--- config.mk ---
export PLATFORM = asap7
export DESIGN_NAME = bep_encode
export DESIGN_NICKNAME = d
export VERILOG_FILES = /design/src/rtl/bep_pkg.sv /design/src/rtl/bep_halfbit_timer.sv /design/src/rtl/bep_encode.sv
export SDC_FILE = /design/constraint.sdc
export NUM_CORES = 1
export LEC_CHECK = 0
export BUFFER_PORTS_ARGS = -buffer_cell BUFx2_ASAP7_75t_R
export CORE_MARGIN = 1
export CORE_UTILIZATION = 48
export CORNER = TC
export DETAILED_ROUTE_END_ITERATION = 12
export PLACE_DENSITY = 0.65
export SLEW_MARGIN = 10
export SYNTH_ARGS = -nofsm -noshare
export SYNTH_HDL_FRONTEND = slang
export SYNTH_SLANG_ARGS = --single-unit
--- constraint.sdc ---
# times in ps, capacitances in fF
create_clock -name clk -period 320 [get_ports clk]
set_input_delay 96 -clock clk [delete_from_list [all_inputs] [get_ports clk]]
set_output_delay 96 -clock clk [all_outputs]
set_load 1 [all_outputs]
--- src/rtl/bep_pkg.sv ---
// Shared biphase-mark definitions for the encoder and decoder: state encoding,
// parameter defaults and bit-counter sizing.
package bep_pkg;

    localparam int HALF_BIT_CYCLES_DEF = 4;
    localparam int PREAMBLE_BITS_DEF   = 8;

    typedef enum logic [1:0] {
        IDLE,
        PREAMBLE,
        DATA,
        PARITY
    } bep_state_t;

    // The bit counter must index both the preamble run and the 8 data bits.
    function automatic int bit_cnt_width(input int preamble_bits);
        int max_bits;
        max_bits = (preamble_bits > 8) ? preamble_bits : 8;
        return $clog2(max_bits);
    endfunction

endpackage

--- src/rtl/bep_halfbit_timer.sv ---
// Half-bit pacing: half_tick is high in the last cycle of every half-bit.
// Restart aligns the first tick to HALF_BIT_CYCLES cycles after the restart edge.
module bep_halfbit_timer
    import bep_pkg::*;
#(
    parameter int HALF_BIT_CYCLES = HALF_BIT_CYCLES_DEF
) (
    input  logic clk,
    input  logic rst,
    input  logic restart,
    input  logic enable,
    output logic half_tick
);

    localparam logic [7:0] RELOAD = 8'(HALF_BIT_CYCLES - 1);

    logic [7:0] cnt;

    assign half_tick = enable && (cnt == 8'd0);

    always_ff @(posedge clk or posedge rst) begin
        if (rst) begin
            cnt <= '0;
        end else if (restart || half_tick) begin
            cnt <= RELOAD;
        end else if (enable) begin
            cnt <= cnt - 8'd1;
        end
    end

endmodule

--- src/rtl/bep_encode.sv ---
// Biphase-mark serial encoder: preamble of '1's, data MSB first, even parity.
// Line toggles on the accepting edge; tx_ready only in IDLE or the last PARITY cycle.
module bep_encode
    import bep_pkg::*;
#(
    parameter int HALF_BIT_CYCLES = HALF_BIT_CYCLES_DEF,
    parameter int PREAMBLE_BITS   = PREAMBLE_BITS_DEF
) (
    input  logic       clk,
    input  logic       rst,
    input  logic [7:0] tx_data,
    input  logic       tx_valid,
    output logic       tx_ready,
    output logic       line_out,
    output logic       busy,
    output logic       tx_done
);

    localparam int               CNT_W     = bit_cnt_width(PREAMBLE_BITS);
    localparam logic [CNT_W-1:0] PRE_LAST  = CNT_W'(PREAMBLE_BITS - 1);
    localparam logic [CNT_W-1:0] DATA_LAST = CNT_W'(7);

    bep_state_t       state, state_nxt;
    logic [CNT_W-1:0] bit_cnt, bit_cnt_nxt;
    logic [7:0]       shreg, shreg_nxt;
    logic             parity_bit, parity_nxt;
    logic             phase, phase_nxt;
    logic             line_nxt, done_nxt;
    logic             half_tick, bit_end, accept, start_frame, cur_bit;

    bep_halfbit_timer #(
        .HALF_BIT_CYCLES(HALF_BIT_CYCLES)
    ) u_timer (
        .clk      (clk),
        .rst      (rst),
        .restart  (start_frame),
        .enable   (busy),
        .half_tick(half_tick)
    );

    // phase=1 means the second half of the current bit is in progress.
    assign busy        = (state != IDLE);
    assign bit_end     = half_tick && phase;
    assign tx_ready    = (state == IDLE) || ((state == PARITY) && bit_end);
    assign accept      = tx_valid && tx_ready;
    assign start_frame = accept && (state == IDLE);

    always_comb begin
        cur_bit = 1'b0;
        case (state)
            PREAMBLE: cur_bit = 1'b1;
            DATA:     cur_bit = shreg[7];
            PARITY:   cur_bit = parity_bit;
            default:  cur_bit = 1'b0;
        endcase
    end

    always_comb begin
        state_nxt   = state;
        bit_cnt_nxt = bit_cnt;
        shreg_nxt   = shreg;
        parity_nxt  = parity_bit;
        phase_nxt   = phase;
        line_nxt    = line_out;
        done_nxt    = 1'b0;

        if (accept) begin
            // A byte taken at the end of a parity bit chains straight into DATA.
            shreg_nxt   = tx_data;
            parity_nxt  = ^tx_data;
            bit_cnt_nxt = '0;
            phase_nxt   = 1'b0;
            line_nxt    = ~line_out;
            state_nxt   = (state == IDLE) ? PREAMBLE : DATA;
            done_nxt    = (state == PARITY);
        end else if (half_tick) begin
            if (!phase) begin
                phase_nxt = 1'b1;
                if (cur_bit) begin
                    line_nxt = ~line_out;
                end
            end else begin
                phase_nxt   = 1'b0;
                bit_cnt_nxt = bit_cnt + CNT_W'(1);
                line_nxt    = ~line_out;
                case (state)
                    PREAMBLE: begin
                        if (bit_cnt == PRE_LAST) begin
                            state_nxt   = DATA;
                            bit_cnt_nxt = '0;
                        end
                    end
                    DATA: begin
                        shreg_nxt = {shreg[6:0], 1'b0};
                        if (bit_cnt == DATA_LAST) begin
                            state_nxt   = PARITY;
                            bit_cnt_nxt = '0;
                        end
                    end
                    PARITY: begin
                        state_nxt   = IDLE;
                        bit_cnt_nxt = '0;
                        line_nxt    = line_out;
                        done_nxt    = 1'b1;
                    end
                    default: ;
                endcase
            end
        end
    end

    always_ff @(posedge clk or posedge rst) begin
        if (rst) begin
            state      <= IDLE;
            bit_cnt    <= '0;
            shreg      <= '0;
            parity_bit <= 1'b0;
            phase      <= 1'b0;
            line_out   <= 1'b0;
            tx_done    <= 1'b0;
        end else begin
            state      <= state_nxt;
            bit_cnt    <= bit_cnt_nxt;
            shreg      <= shreg_nxt;
            parity_bit <= parity_nxt;
            phase      <= phase_nxt;
            line_out   <= line_nxt;
            tx_done    <= done_nxt;
        end
    end

endmodule

--- asap7_excerpts/config.mk ---
# Some lines of asap7/config.mk
# A value set with ?= is a default, which the design's own settings replace.
export DONT_USE_CELLS          = *x1p*_ASAP7* *xp*_ASAP7*
export DONT_USE_CELLS          += SDF* ICG*
export MIN_ROUTING_LAYER       ?= M2
export MIN_CLK_ROUTING_LAYER   ?= M4
export MAX_ROUTING_LAYER       ?= M7
--- asap7_excerpts/tech.lef ---
# Some lines of asap7/lef/asap7_tech_1x_201209.lef
LAYER M2
  TYPE ROUTING ;
  DIRECTION HORIZONTAL ;
  WIDTH 0.018 ;
  PITCH 0.045 0.036 ;
END M2
LAYER M3
  TYPE ROUTING ;
  DIRECTION VERTICAL ;
  PITCH 0.036 ;
  WIDTH 0.018 ;
END M3
LAYER M4
  TYPE ROUTING ;
  DIRECTION HORIZONTAL ;
  PITCH 0.048 ;
  WIDTH 0.024 ;
END M4
LAYER M5
  TYPE ROUTING ;
  DIRECTION VERTICAL ;
  PITCH 0.048 ;
  WIDTH 0.024 ;
END M5
LAYER M6
  TYPE ROUTING ;
  DIRECTION HORIZONTAL ;
  PITCH 0.064 ;
  WIDTH 0.032 ;
END M6
LAYER M7
  TYPE ROUTING ;
  DIRECTION VERTICAL ;
  PITCH 0.064 ;
  WIDTH 0.032 ;
  TYPE ROUTING ;
  DIRECTION VERTICAL ;
END M7
# Some lines of asap7/lef/asap7sc7p5t_28_R_1x_220121a.lef
SITE asap7sc7p5t
  CLASS CORE ;
  SIZE 0.054 BY 0.270 ;
END asap7sc7p5t
--- asap7_excerpts/setRC.tcl ---
# Some lines of asap7/setRC.tcl
# Resistance in kohm and capacitance in fF, per um of wire. Final timing uses extracted values instead.
set_layer_rc -layer M2 -resistance 4.62311E-02 -capacitance 1.84542E-01
set_layer_rc -layer M3 -resistance 3.63251E-02 -capacitance 1.53955E-01
set_layer_rc -layer M4 -resistance 2.03083E-02 -capacitance 1.89434E-01
set_layer_rc -layer M5 -resistance 1.93005E-02 -capacitance 1.71593E-01
set_layer_rc -layer M6 -resistance 1.18619E-02 -capacitance 1.76146E-01
set_layer_rc -layer M7 -resistance 1.25311E-02 -capacitance 1.47030E-01
set_wire_rc -signal -resistance 3.23151E-02 -capacitance 1.73323E-01
set_wire_rc -clock -resistance 5.13971E-02 -capacitance 1.44549E-01
--- asap7_excerpts/cells.lib ---
/* Parts of the Liberty data used for synthesis and timing (excerpt, values as in the source). It
   holds, for a selection of cell families, the type with the most total area after synthesis of run
   1. Some cells of the worst setup path after layout of run 1 are included. Delay tables are given
   for some arcs of that path. Units and nominal conditions, the same in each file, are given once.
   Other cells, attributes and tables are omitted. */
/* asap7/lib/NLDM/asap7sc7p5t_OA_RVT_TT_nldm_211120.lib.gz */
library (asap7sc7p5t_OA_RVT_TT_nldm_211120) {
  delay_model : table_lookup;
  capacitive_load_unit (1,ff);
  leakage_power_unit : "1pW";
  time_unit : "1ps";
  voltage_unit : "1V";
  input_threshold_pct_fall : 50;
  input_threshold_pct_rise : 50;
  nom_temperature : 25;
  nom_voltage : 0.7;
  output_threshold_pct_fall : 50;
  output_threshold_pct_rise : 50;
  slew_lower_threshold_pct_fall : 10;
  slew_lower_threshold_pct_rise : 10;
  slew_upper_threshold_pct_fall : 90;
  slew_upper_threshold_pct_rise : 90;
  operating_conditions (PVT_0P7V_25C) {
    process : 1;
    temperature : 25;
    voltage : 0.7;
  }
  cell (OA21x2_ASAP7_75t_R) {
    area : 0.10206;
    leakage_power () {
      value : 177.822;
    }
    pin (Y) {
      direction : output;
      function : "(A1 * B) + (A2 * B)";
      max_capacitance : 92.16;
    }
    pin (A1) {
      direction : input;
      capacitance : 0.554684;
      rise_capacitance : 0.547145;
      fall_capacitance : 0.554684;
    }
    pin (A2) {
      direction : input;
      capacitance : 0.584891;
      rise_capacitance : 0.583924;
      fall_capacitance : 0.584891;
    }
    pin (B) {
      direction : input;
      capacitance : 0.572654;
      rise_capacitance : 0.572654;
      fall_capacitance : 0.565111;
    }
  }
}
/* asap7/lib/NLDM/asap7sc7p5t_SEQ_RVT_TT_nldm_220123.lib */
library (asap7sc7p5t_SEQ_RVT_TT_nldm_220123) {
  lu_table_template (delay_template_7x7) {
    variable_1 : input_net_transition;
    variable_2 : total_output_net_capacitance;
  }
  cell (DFFASRHQNx1_ASAP7_75t_R) {
    area : 0.37908;
    leakage_power () {
      value : 288.555;
    }
    pin (QN) {
      direction : output;
      function : "IQN";
      max_capacitance : 46.08;
      timing () {
        related_pin : "CLK";
        timing_sense : non_unate;
        timing_type : rising_edge;
        cell_rise (delay_template_7x7) {
          index_1 ("5, 10, 20, 40, 80, 160, 320");
          index_2 ("0.72, 1.44, 2.88, 5.76, 11.52, 23.04, 46.08");
          values ( \
            "51.286, 56.4726, 65.0016, 79.1087, 103.387, 149.391, 240.437", \
            "53.0107, 58.1956, 66.7304, 80.8384, 105.117, 151.12, 242.151", \
            "56.3661, 61.5683, 70.0939, 84.197, 108.496, 154.343, 245.679", \
            "61.9452, 67.1315, 75.668, 89.7751, 114.05, 160.054, 251.087", \
            "69.8395, 75.034, 83.5705, 97.6775, 121.97, 167.944, 259.157", \
            "80.5917, 85.7686, 94.3048, 108.414, 132.658, 178.637, 269.669", \
            "94.6007, 99.7828, 108.309, 122.414, 146.703, 192.672, 283.54" \
          );
        }
      }
    }
    pin (CLK) {
      direction : input;
      capacitance : 0.462899;
      rise_capacitance : 0.462899;
      fall_capacitance : 0.461096;
    }
    pin (D) {
      direction : input;
      capacitance : 0.561679;
      rise_capacitance : 0.561679;
      fall_capacitance : 0.558755;
    }
    pin (RESETN) {
      direction : input;
      capacitance : 0.73979;
      rise_capacitance : 0.73979;
      fall_capacitance : 0.737324;
    }
    pin (SETN) {
      direction : input;
      capacitance : 1.07945;
      rise_capacitance : 1.07724;
      fall_capacitance : 1.07945;
    }
    ff (IQN,IQNN) {
      clear : "!SETN";
      clocked_on : "CLK";
      next_state : "!D";
      preset : "!RESETN";
    }
  }
}
/* asap7/lib/NLDM/asap7sc7p5t_SIMPLE_RVT_TT_nldm_211120.lib.gz */
library (asap7sc7p5t_SIMPLE_RVT_TT_nldm_211120) {
  lu_table_template (delay_template_7x7_x1) {
    variable_1 : input_net_transition;
    variable_2 : total_output_net_capacitance;
  }
  cell (AND4x1_ASAP7_75t_R) {
    area : 0.10206;
    pin (Y) {
      direction : output;
      function : "(A * B * C * D)";
      max_capacitance : 46.08;
      timing () {
        related_pin : "C";
        timing_sense : positive_unate;
        timing_type : combinational;
        cell_rise (delay_template_7x7_x1) {
          index_1 ("5, 10, 20, 40, 80, 160, 320");
          index_2 ("0.72, 1.44, 2.88, 5.76, 11.52, 23.04, 46.08");
          values ( \
            "29.1227, 33.2844, 40.2622, 52.5366, 75.6765, 121.208, 212.035", \
            "30.149, 34.2981, 41.2794, 53.57, 76.6978, 122.235, 213.059", \
            "31.9729, 36.1195, 43.0939, 55.3747, 78.5189, 124.06, 214.892", \
            "35.315, 39.5005, 46.5106, 58.8373, 81.9957, 127.555, 218.387", \
            "40.4174, 44.717, 51.9098, 64.4859, 87.8195, 133.384, 224.23", \
            "48.2409, 52.7504, 60.1525, 72.8485, 96.2897, 142.225, 233.187", \
            "58.9637, 63.9087, 71.7475, 84.7409, 108.339, 154.215, 245.122" \
          );
        }
      }
    }
    pin (A) {
      direction : input;
      capacitance : 0.59462;
      rise_capacitance : 0.593463;
      fall_capacitance : 0.59462;
    }
    pin (B) {
      direction : input;
      capacitance : 0.552521;
      rise_capacitance : 0.552521;
      fall_capacitance : 0.541169;
    }
    pin (C) {
      direction : input;
      capacitance : 0.549304;
      rise_capacitance : 0.549304;
      fall_capacitance : 0.53609;
    }
    pin (D) {
      direction : input;
      capacitance : 0.567779;
      rise_capacitance : 0.567779;
      fall_capacitance : 0.554802;
    }
  }
  cell (XNOR2x2_ASAP7_75t_R) {
    area : 0.16038;
    leakage_power () {
      value : 236.537;
    }
    pin (Y) {
      direction : output;
      function : "(A * B) + (!A * !B)";
      max_capacitance : 92.16;
    }
    pin (A) {
      direction : input;
      capacitance : 0.972655;
      rise_capacitance : 0.968393;
      fall_capacitance : 0.972655;
    }
    pin (B) {
      direction : input;
      capacitance : 0.940348;
      rise_capacitance : 0.940348;
      fall_capacitance : 0.83577;
    }
  }
}
* After elaboration in Yosys (flattened, before gate mapping)
Index checks and enable logic that the tools add are counted.
Word-level totals: memory bits (read-only) 0, bits in registers 25, input bits 11, logic and storage cells 71, latch bits 0, output and inout bits 4, memory bits (writable) 0, memories kept 0
Operators by class: reduce and logical (&&, ||, !) cells 22, multiply operators 0, equality and inequality tests 7, bitwise operators 1, $lt $le $gt $ge 0, shifts and indexed selects 0, add/subtract/negate cells 2, divide/modulo/power cells 0, mux-type cells 31
Operator list (number):
- 8-bit two-way mux | 6
- 1-bit two-way mux | 12
- 2-bit two-way mux | 6
- 3-bit two-way mux | 4
- 2-bit nonzero test | 5
- 3-bit inequality test (second input constant) | 3
- 8-bit logical NOT | 1
- 8-bit parity | 1
- 8-bit by 1-bit subtractor with 8-bit output (second input constant) | 1
- 2-bit case mux with 3 select lines | 1
- 3-bit case mux with 2 select lines | 1
- 3-bit AND reduction | 2
- 1-bit logical AND | 5
- 5-bit AND reduction | 1
- 2-bit equality test (second input constant) | 2
- 4-bit nonzero test | 1
- 3-bit by 1-bit adder with 3-bit output (second input constant) | 1
- 3-bit equality test (second input constant) | 1
- 1-bit case mux with 3 select lines | 1
- 3-bit nonzero test | 1
- 2-bit by 1-bit equality test with 1-bit output (second input constant) | 1
- 2-bit logical NOT | 1
- 1-bit logical OR | 2
- 2-bit AND reduction | 1
- other kinds (2) | 2

* Depth between registers and ports, before layout
Gate-level depths: netlist of run 1.
depth in word-level cells 9, mapped depth 8, depth with buffers taken out 5

* Cells and area by module
From an unflattened synthesis of run 1, not the netlist that was laid out.
Second synthesis, totals: cells, all modules 155, area, all modules 23.153 um^2
Modules (own cells, without submodules):
- bep_encode | cells each 108, times used 1, area each 16.038 um^2, sequential area each 6.444 um^2
- bep_halfbit_timer | cells each 47, times used 1, area each 7.115 um^2, sequential area each 3.033 um^2

* Least setup slack after synthesis of run 1
OpenSTA, ideal clock, no wires.
path type reg-to-reg, start register u_timer.cnt[5], end register shreg[0], library setup time 8.6 ps, path buffers 1, arrival time 282.0 ps, required time 311.4 ps, cell stages (with the launch flop) 7, path slack 29.3 ps, period minus slack after synthesis 290.7 ps, cells stage by stage DFFASRHQNx1 -> AND5x2 -> AND4x2 -> OR2x2 -> BUFx6f -> OAI21x1 -> AO32x1
On the way: longest elaborated chain between the ends 8, elaborated cells between the ends (all ways) 11, those cells by class mux: 1; reduce/logical: 10
Ends and longest elaborated chain:
- start: declaration | RTL line bep_halfbit_timer.sv:17 | logic [7:0] cnt;
- start signal: assignment | RTL line bep_halfbit_timer.sv:27 | cnt <= cnt - 8'd1;
- 8-bit logical NOT (*) | RTL line bep_halfbit_timer.sv:19 | assign half_tick = enable && (cnt == 8'd0);
- 1-bit logical AND (*) | RTL line bep_halfbit_timer.sv:19
- 1-bit logical AND | RTL line bep_encode.sv:43 | assign bit_end = half_tick && phase;
- 1-bit logical AND | RTL line bep_encode.sv:44 | assign tx_ready = (state == IDLE) || ((state == PARITY) && bit_end);
- 1-bit logical OR | RTL line bep_encode.sv:44
- 1-bit logical AND | RTL line bep_encode.sv:45 | assign accept = tx_valid && tx_ready;
- 2-bit nonzero test (no line)
- 3-bit AND reduction (no line)
- end signal: assignment | RTL line bep_encode.sv:124 | shreg <= shreg_nxt;
- end: declaration | RTL line bep_encode.sv:25 | logic [7:0] shreg, shreg_nxt;
Mark *: on every way between the ends. The rest lies on a longest branch, timed or not. A chain may end at the register's enable or synchronous reset.

* Final worst setup path of run 1
start register u_timer.cnt[5], end output port tx_ready
On the way: longest elaborated chain between the ends 5
Ends and longest elaborated chain:
- 8-bit logical NOT | RTL line bep_halfbit_timer.sv:19
- 1-bit logical AND | RTL line bep_halfbit_timer.sv:19
- 1-bit logical AND | RTL line bep_encode.sv:43
- 1-bit logical AND | RTL line bep_encode.sv:44
- 1-bit logical OR | RTL line bep_encode.sv:44
- end: declaration | RTL line bep_encode.sv:13 | output logic tx_ready,
No other way between the ends.

* Cells and area after synthesis of run 1, for the excerpt's cell types
Instances and area:
- DFFASRHQNx1 | number 25, area of all instances 9.477 um^2
- XNOR2x2 | number 12, area of all instances 1.925 um^2
- OA21x2 | number 15, area of all instances 1.531 um^2
- AND4x1 | number 7, area of all instances 0.714 um^2
- types not in the excerpt (24) | number 90, area of all instances 8.646 um^2
- all cells | number 149, area of all instances 22.293 um^2

* Worst setup path after layout of run 1, arc by arc
With extracted wires. A load is pins plus wire; the timer also models wire resistance, so a delay can differ from the table's value at that load.
Launch: path type reg-to-output, clock arrival at the launching flip-flop 49.4 ps
Arc by arc:
- DFFASRHQNx1 | timing arc CLK->QN, edge in and out rise->rise, input wire delay 0.0 ps, input slew 41.5 ps, fanout 4, output load 3.54 fF, arc delay 79.0 ps, output arrival 128.4 ps
- AND4x1 | timing arc C->Y, edge in and out rise->rise, input wire delay 0.5 ps, input slew 46.0 ps, fanout 1, output load 0.66 fF, arc delay 35.7 ps, output arrival 164.6 ps
- AND5x1 | timing arc D->Y, edge in and out rise->rise, input wire delay 0.1 ps, input slew 14.4 ps, fanout 2, output load 1.50 fF, arc delay 44.6 ps, output arrival 209.3 ps
- AO21x1 | timing arc B->Y, edge in and out rise->rise, input wire delay 0.1 ps, input slew 22.9 ps, fanout 2, output load 1.49 fF, arc delay 22.3 ps, output arrival 231.7 ps
- BUFx3 | timing arc A->Y, edge in and out rise->rise, input wire delay 0.2 ps, input slew 17.7 ps, fanout 1, output load 1.22 fF, arc delay 19.3 ps, output arrival 251.1 ps
At the end point: arrival time 251.2 ps, required time 224.0 ps, path slack -27.2 ps

==> results of run 1 <==
[report_power, final]
| group | internal (mW) | total [mW] | switching, mW |
|---|---|---|---|
| registers | 0.0700 | 0.0700 | 0 |
| clock network | 0.0128 | 0.0400 | 0.0271 |
| logic | 0.00739 | 0.0152 | 0.00782 |
[worst max path at each step]
| stage | slack [ps] | startpoint | cells past startpoint | endpoint |
|---|---|---|---|---|
| floorplan | 29 | u_timer.cnt[5] | 6 | shreg[0] |
| global placement | 7 | state[1] | 6 | shreg[0] |
| detailed placement | 3 | state[1] | 6 | shreg[0] |
| CTS | -30 | u_timer.cnt[3] | 4 | tx_ready |
| global route | -35 | state[1] | 4 | tx_ready |
| finish | -27 | u_timer.cnt[5] | 4 | tx_ready |
[state kept, by name (all words and copies together) (netlist names)]
register and count:
bit_cnt 3, line_out 1, parity_bit 1, phase 1, shreg 8, state 2, tx_done 1, u_timer.cnt 8
[critical path, cell delays in order (launching register included)]
cell         delay (ps)
DFFASRHQNx1          79
AND4x1               36
AND5x1               45
AO21x1               22
BUFx3                19
[cell type report]
cell class                      count  area, µm²
Sequential cell                    25       9.48
Multi-Input combinational cell    102       11.3
Tie cell                           25       1.09
Fill cell                         251       16.9
Tap cell                           48       1.40
Clock buffer                        4      0.292
Timing Repair Buffer               32       2.67
Inverter                           14      0.612
[cell usage after synthesis (5+ instances only)]
cell type	instances	area share, %
NOR2x1	7	2.7
OR2x2	5	2.0
OA21x2	15	6.9
AND2x2	6	2.4
AO21x1	7	2.7
INVx1	14	2.7
NAND2x1	10	3.9
AOI22x1	7	4.6
AND3x1	7	2.7
DFFASRHQNx1	25	43
AND4x1	7	3.2
XNOR2x2	12	8.6
[cells by family (layout without fill, tap and decap cells)]
logic type / count (synthesis) / in the layout
simple gates: 49 / 49
compound gates: 41 / 41
flops: 25 / 25
buf+inv: 21 / 50
xor+xnor: 12 / 12
other cells: 1 / 25
[repair_timing]
action	4_1_cts	5_1_grt
setup buffers	5	3
setup endpoints to repair	2	7
resized for setup	1	0
pin swaps	2	0
[per-stage QoR]
step / hold slack [ps] / setup TNS, ps / utilization [%] / power [mW] / cells
2_1_floorplan: 54.2 / 0 / - / 0.0837 / 173
3_3_place_gp: 56.4 / 0 / 59.0 / 0.0879 / 238
3_5_place_dp: 56.4 / 0 / 59.0 / 0.0880 / 238
4_1_cts: 54.4 / -30.5 / 60.7 / 0.126 / 247
5_1_grt: 57.1 / -35.5 / 61.4 / 0.128 / 250
6_report: 54.0 / -27.2 / 61.4 / 0.125 / 250
[routing by layer]
metal	vias to the layer above	routed length [µm]
M6	0	0
M7	-	0
M3	70	172
M5	0	9
M4	11	32
M1	592	-
M2	834	158
==> flow_summary.toml, run 1 <==
[setup_path]
crit_path_start_kind = "flop"
required_ps = 224
reg2reg_from = "state[1]"
crit_path_end_kind = "output port"
r2r_slack_ps = 19
worstRegToRegCells = 7
path_class = "reg -> out"
path_max_fanout = 4
r2r-end = "shreg[0]"
crit_arrival_ps = 251

[synthesis]
synthXorXnorAreaFrac_pct = 8.63
async_flop_share_pct = 100
synthSimpleGateAreaFrac_pct = 21.5
syn_area_per_cell_um2 = 0.150
synth_area_um2 = 22.3
synth-seq-area-share_pct = 42.5
synth.distinct_cells = 28
synth_compound_area_share_pct = 20.7
synthAdderAreaFrac_pct = 0
yosysWarnings = 1
synth_flop_cell = "DFFASRHQNx1"
synth_comb_area_leader = "simple AND/OR/NAND/NOR gates"
syn_inst = 149
ys_seq_elements = 25

[power_and_ir_drop]
max-vdd-ir-drop_mv = 1.27
power.leakage_nw = 24.6
powerDensity_nw_per_um2 = 4660

[die]
start_util_pct = 51.0
ios = 15
row_count = 24
placeableCoreArea_um2 = 43.7
die_h_um = 8.81
dieArea_um2 = 77.7
fp.dieW_um = 8.81

[finish]
layout_common_cells = "DFFASRHQNx1 (25), TIEHIx1 (25), BUFx3 (18)"
post-route-cell-area_um2 = 26.9
antenna_cells = 0
synthToLayoutAreaGrowth_pct = 20.5
drive_above_1_share_pct = 40.1
nets = 214

[min_path]
hp-class = "reg -> reg"
hold_path.startpoint = "shreg[7]"
whs_endpoint = "shreg[7]"
whs_path_depth = 1

[sta]
finClkSkew_ps = 4.55
slew_headroom_pct = 66.8
period_share_pct = 109
hold_viol = 0
layout_setup_ws_ps = -27.2
rsz0062_at_grt = "yes"
clock.fmax_mhz = 2880
fin_crit_ps = 347
worstMarginPinSlew_ps = 106
setup_viol = 1
maxSlewViolCount = 0

[cts]
root_buffer = "BUFx2"
tritoncts = "done"
cts_hold_buf = 0
cts_buffers = 3
htree_levels = 1
clk_pin_slew_ps = 41
clk_path_buf_depth = 2
insertion_delay_ps = 49
cts_sinks = 25

[routing]
first_iter_violations = 19
firstDrtPassIters = 2
drtAntennaViolNets = 0
route.detailed.drc = 0
dr_total_vias = 1507
post_drt_wl_per_cell_um = 1.49
vias_per_cell = 6.03
wl_um = 372

[placed_design]
placed_cell_area_um2 = 25.8
place_hpwl_um = 285
place.gp.congestion = 0.511
dp_slack_ps = 3.30
portBuffers = 14

[global_route]
use_m4_pct = 1.76
track_usage_pct = 6.29
use_m3_pct = 11.7
grt_max_degree = 18
overflow = 0
grt_pass1_vias = 1431
busiest_layer = "M2"
grt_first_pass_wirelength_um = 627
m2_usage_pct = 15.5

[flow_run]
maxCapViolations = 0

[run_status]
violations = "setup timing"
status = "finished with violations"
Note: power is estimated with default switching activity, not from simulation.
==> inputs of run 2 (changes only) <==
--- a/config.mk
+++ b/config.mk
@@ -5,12 +5,13 @@
 export SDC_FILE = /design/constraint.sdc
 export NUM_CORES = 1
 export LEC_CHECK = 0
-export BUFFER_PORTS_ARGS = -buffer_cell BUFx2_ASAP7_75t_R
+export CAP_MARGIN = 20
 export CORE_MARGIN = 1
 export CORE_UTILIZATION = 48
 export CORNER = TC
 export DETAILED_ROUTE_END_ITERATION = 12
-export PLACE_DENSITY = 0.65
+export DONT_BUFFER_PORTS = 1
+export PLACE_DENSITY = 0.62
 export SLEW_MARGIN = 10
 export SYNTH_ARGS = -nofsm -noshare
 export SYNTH_HDL_FRONTEND = slang
==> flow_summary.toml, run 2 (synthesis results as in run 1) <==
[placed_design]
place.gp.congestion = 0.510
placed_cell_area_um2 = 24.4
place_hpwl_um = 273
dp.cells = 220
portBuffers = 0

[setup_path]
path_class = "reg -> out"
crit_arrival_ps = 227
worstPathCellList = "AND4x1 > AND5x2 > AO21x1"
crit_buf_inv = 0
crit_path_end_kind = "output port"
crit_path_start_kind = "flop"
slowest_delay_ps = 71
required_ps = 224
path_delay_family = "simple AND/OR/NAND/NOR gates"
path_max_fanout = 2
slowest_stage = "DFFASRHQNx1"

[routing]
dr_total_vias = 1487
wl_m4_um = 33
wl_m3_um = 172
vias_per_cell = 6.20
wl_m2_um = 162
drtAntennaViolNets = 0
post_drt_wl_per_cell_um = 1.58
wl_um = 380
first_iter_violations = 31
route.detailed.drc = 0
firstDrtPassIters = 2

[finish]
multi_input_area_um2 = 11.5
fin_cells = 240
ff_latch_area_um2 = 9.48
final_util_pct = 60.3
post-route-cell-area_um2 = 26.4
drive_above_1_share_pct = 37.5
reg.largest.list = "shreg x8, u_timer.cnt x8, bit_cnt x3"
antenna_cells = 0
n_fill_cell = 240
synthToLayoutAreaGrowth_pct = 18.3
nets = 204
layout_common_cells = "DFFASRHQNx1 (25), TIEHIx1 (25), BUFx3 (21)"

[sta]
slew_headroom_pct = 67.7
setup_viol = 1
rsz0062_at_grt = "yes"
layout_setup_ws_ps = -2.79
finClkSkew_ps = 5.28
hold_viol = 0
period_share_pct = 101
setup-tns-final_ps = -2.79
clock.fmax_mhz = 3100
worstMarginPinSlew_ps = 103
fin_crit_ps = 323
maxSlewViolCount = 0

[global_route]
grt_first_pass_wirelength_um = 630
grt_max_degree = 18
grt_pass1_vias = 1327
busiest_layer = "M2"
m2_usage_pct = 16.4
track_usage_pct = 6.50
overflow = 0
use_m3_pct = 11.4
use_m4_pct = 1.92

[cts]
htree_levels = 1
insertion_delay_ps = 52
root_buffer = "BUFx2"
clk_pin_slew_ps = 46
cts_sinks = 25
tritoncts = "done"
clk_path_buf_depth = 2
cts_buffers = 3

[die]
dieArea_um2 = 77.7
ios = 15
row_count = 24
placeableCoreArea_um2 = 43.7
die_h_um = 8.81
start_util_pct = 51.0
fp.dieW_um = 8.81

[min_path]
hp-class = "in -> async"

[power_and_ir_drop]
max-vdd-ir-drop_mv = 1.49
total_power_mw = 0.124
powerDensity_nw_per_um2 = 4690
power.leakage_nw = 24.3

[flow_run]
maxCapViolations = 0

[run_status]
violations = "setup timing"
status = "finished with violations"
## run 2: cell types whose count changed in the layout (fill, tap and decap cells not counted), sizes merged
cell,previous run,this run
INV,14,15
BUF,36,25
## run 2: final timing paths
| check | depth (start not counted) | endpoint | slack [ps] | startpoint |
|---|---|---|---|---|
| worst max-delay path | 3 | tx_ready | -3 | u_timer.cnt[7] |
| worst min-delay path | 1 | shreg[0] | 39 | rst |
| worst max register to register | 7 | shreg[1] | 22 | u_timer.cnt[5] |
| worst min register to register | 1 | shreg[4] | 56 | shreg[4] |
| max in group asynchronous | 2 | u_timer.cnt[6] | 201 | rst |
| min in group clk | 1 | shreg[0] | 40 | tx_valid |
## run 2: layout make-up
class / count / share of cell area (%)
multi-input cells: 102 / 43.6
flip-flops and latches: 25 / 35.9
repair buffers: 22 / 7.52
well taps: 48 / 5.31
tie cells: 25 / 4.15
inverters: 14 / 2.32
clock buffers: 3 / 0.829
clock inverters: 1 / 0.332
## run 2: metrics by stage
stage,hold slack [ps],setup slack [ps]
floorplan,54.2,29.3
global placement,56.6,15.4
global route,37.0,-10.2
finish,38.9,-2.79
CTS,39.3,-1.97
detailed placement,56.7,10.2
## run 2: report_power, final
part | internal (mW) | switching [mW]
Sequential | 0.0699 | 0
Combinational | 0.00580 | 0.00615
Clock | 0.0114 | 0.0303
## run 2: per-layer routing
metal / vias up / share of wire, %
M3: 73 / 45
M4: 12 / 8.7
M5: 0 / 3.2
M7: - / 0
M1: 572 / -
M2: 830 / 43
M6: 0 / 0
## run 2: repair_timing
action	4_1_cts	5_1_grt
pin swaps	4	0
gates resized for setup	1	0
hold buffers	0	0
endpoints found under the setup margin	1	9
setup buffers	15	1
cloned	0	0
==> inputs of run 3 (changes only) <==
--- a/config.mk
+++ b/config.mk
@@ -5,6 +5,7 @@
 export SDC_FILE = /design/constraint.sdc
 export NUM_CORES = 1
 export LEC_CHECK = 0
+export ABC_AREA = 1
 export CAP_MARGIN = 20
 export CORE_MARGIN = 1
 export CORE_UTILIZATION = 48
==> constraint.sdc (replaced) <==
# times in ps, capacitances in fF
create_clock -name clk -period 320 [get_ports clk]
set_input_delay 96 -clock clk [delete_from_list [all_inputs] [get_ports clk]]
set_output_delay 96 -clock clk [all_outputs]
set_load 5 [all_outputs]
==> flow_summary.toml, run 3 <==
[setup_path]
required_ps = 224
crit_path_end_kind = "output port"
crit_path_start_kind = "flop"
worstPathCellList = "NAND2x1 > NOR3x1 > AO31x2"
slowest_delay_ps = 82
crit_buf_inv = 0
crit_arrival_ps = 217
path_max_fanout = 5
path_class = "reg -> out"
slowest_stage = "DFFASRHQNx1"
path_delay_family = "flip-flops"

[synthesis]
synth_common_cells = "INVx1 (35), DFFASRHQNx1 (25), NAND2x1 (25)"
synth_area_um2 = 24.7
syn_area_per_cell_um2 = 0.132
synth_area_leader_cell = "DFFASRHQNx1"
yosysMostFrequentCell = "INVx1"
async_flop_share_pct = 100
synth.distinct_cells = 27
synth_top_area_share_pct = 38.4
synth-seq-area-share_pct = 38.4
ys_seq_elements = 25
yosysWarnings = 1
yosys-top-cells-area = "DFFASRHQNx1 (38%), AOI21x1 (9.5%), NAND2x1 (8.9%)"
synth_flop_cell = "DFFASRHQNx1"
syn_inst = 187

[sta]
period_share_pct = 97.8
rsz0062_at_grt = "yes"
worstMarginPinSlew_ps = 103
finClkSkew_ps = 4.86
slew_headroom_pct = 67.8
clock.fmax_mhz = 3190
fin_crit_ps = 313
hold_viol = 0
setup_viol = 0
maxSlewViolCount = 0
layout_setup_ws_ps = 6.91

[die]
dieArea_um2 = 84.0
start_util_pct = 49.3
row_count = 26
placeableCoreArea_um2 = 50.0
die_h_um = 9.17
fp.dieW_um = 9.17
ios = 15

[power_and_ir_drop]
switchingPower_mw = 0.267
power.leakage_nw = 18.1
power_switching_share_pct = 46.9
max-vdd-ir-drop_mv = 3.19
p_clk_share_pct = 7.0
seq_power_share_pct = 30.3
power.share.combinational_pct = 62.7
powerDensity_nw_per_um2 = 19900
internal-power_mw = 0.302

[finish]
antenna_cells = 0
final_common_cell = "INVx1"
n_fill_cell = 279
synthToLayoutAreaGrowth_pct = 16.2
drive_above_1_share_pct = 22.7
post-route-cell-area_um2 = 28.6
nets = 241
reg.largest.list = "shreg x8, u_timer.cnt x8, bit_cnt x3"
layout_common_cells = "INVx1 (35), NAND2x1 (25), DFFASRHQNx1 (25), TIEHIx1 (25), AOI21x1 (20)"

[global_route]
track_usage_pct = 6.31
grt_first_pass_wirelength_um = 682
grt_max_degree = 19
overflow = 0
grt_pass1_vias = 1484

[routing]
wl_um = 404
firstDrtPassIters = 2
route.detailed.drc = 0
post_drt_wl_per_cell_um = 1.44
first_iter_violations = 30
drtAntennaViolNets = 0
dr_total_vias = 1567
vias_per_cell = 5.58

[cts]
cts_sinks = 25
ctsResizeCount = 0
root_buffer = "BUFx2"
cts_hold_buf = 0
tritoncts = "done"
insertion_delay_ps = 50
cts_buffers = 3
htree_levels = 1
clk_pin_slew_ps = 41
clk_path_buf_depth = 2

[placed_design]
portBuffers = 0
dp_slack_ps = 11.5
place_hpwl_um = 321
placed_cell_area_um2 = 27.7
place.gp.congestion = 0.564

[min_path]
hp-class = "in -> reg"

[flow_run]
maxCapViolations = 0

[run_status]
status = "finished clean"
## run 3: cell types whose count changed after synthesis, sizes merged, moves of 11 or more
cell | previous run | this run
NAND2 | 11 | 26
NOR2 | 7 | 18
INV | 14 | 37
XNOR2 | 12 | 0
AOI21 | 4 | 20
OAI21 | 2 | 13
## run 3: cells by family (layout without fill, tap and decap cells)
| logic type | after synthesis | in the layout | share of synthesized area (%) |
|---|---|---|---|
| other | 1 | 25 | 0.177 |
| DFF | 25 | 25 | 38.4 |
| xor gates and xnor gates | 9 | 9 | 5.85 |
| buffers and inverters | 39 | 57 | 7.98 |
| and+or+nand+nor | 64 | 64 | 24.8 |
| AOI/OAI and AO/OA | 49 | 49 | 22.8 |
## run 3: final timing paths
kind,depth (start not counted),to,from,slack [ps]
max,3,tx_ready,u_timer.cnt[0],7
min,2,shreg[0],tx_data[0],41
max reg2reg,10,parity_bit,state[1],12
min reg2reg,1,shreg[0],shreg[0],56
max in group asynchronous,2,bit_cnt[1],rst,198
min in group asynchronous,1,u_timer.cnt[7],rst,44
## run 3: what timing repair did
item / 4_1_cts / 5_1_grt
setup buffers: 3 / 5
endpoints found under the setup margin: 1 / 7
pin swaps: 2 / 1
hold endpoints to repair: 0 / 0
## run 3: per-stage QoR
stage / cells / power, mW / utilization (%) / hold WS [ps] / setup TNS, ps
global placement: 269 / 0.514 / 55.3 / 58.9 / 0
CTS: 276 / 0.565 / 56.4 / 40.4 / 0
finish: 281 / 0.569 / 57.3 / 41.4 / 0
detailed placement: 269 / 0.519 / 55.3 / 59.0 / 0
global route: 281 / 0.596 / 57.3 / 39.5 / -2.45
floorplan: 211 / 0.479 / - / 56.8 / 0
## run 3: cell type report
type,instances,area [µm²],share of cell area (%)
multi-input cells,122,13.2,46.0
flip-flops and latches,25,9.48,33.1
inverters,37,1.71,5.95
well taps,52,1.52,5.29
repair buffers,16,1.40,4.89
tie cells,25,1.09,3.82
clock buffers,4,0.292,1.02
## run 3: power groups by stage
| stage | combinational (mW) | clock, mW | sequential, mW |
|---|---|---|---|
| 2_1_floorplan | 0.304 | 0 | 0.175 |
| 3_3_place_gp | 0.336 | 0 | 0.177 |
| 3_5_place_dp | 0.341 | 0 | 0.178 |
| 4_1_cts | 0.350 | 0.0416 | 0.173 |
| 5_1_grt | 0.377 | 0.0430 | 0.176 |
| 6_report | 0.357 | 0.0398 | 0.173 |
## run 3: per-layer routing
metal  vias up  wire (µm)  GRT usage [%]
M7           -          0              0
M6           0          0              0
M5           0         11           1.80
M4          11         31           1.72
M3          67        190           12.0
M2         846        170           15.2
M1         643          -              -
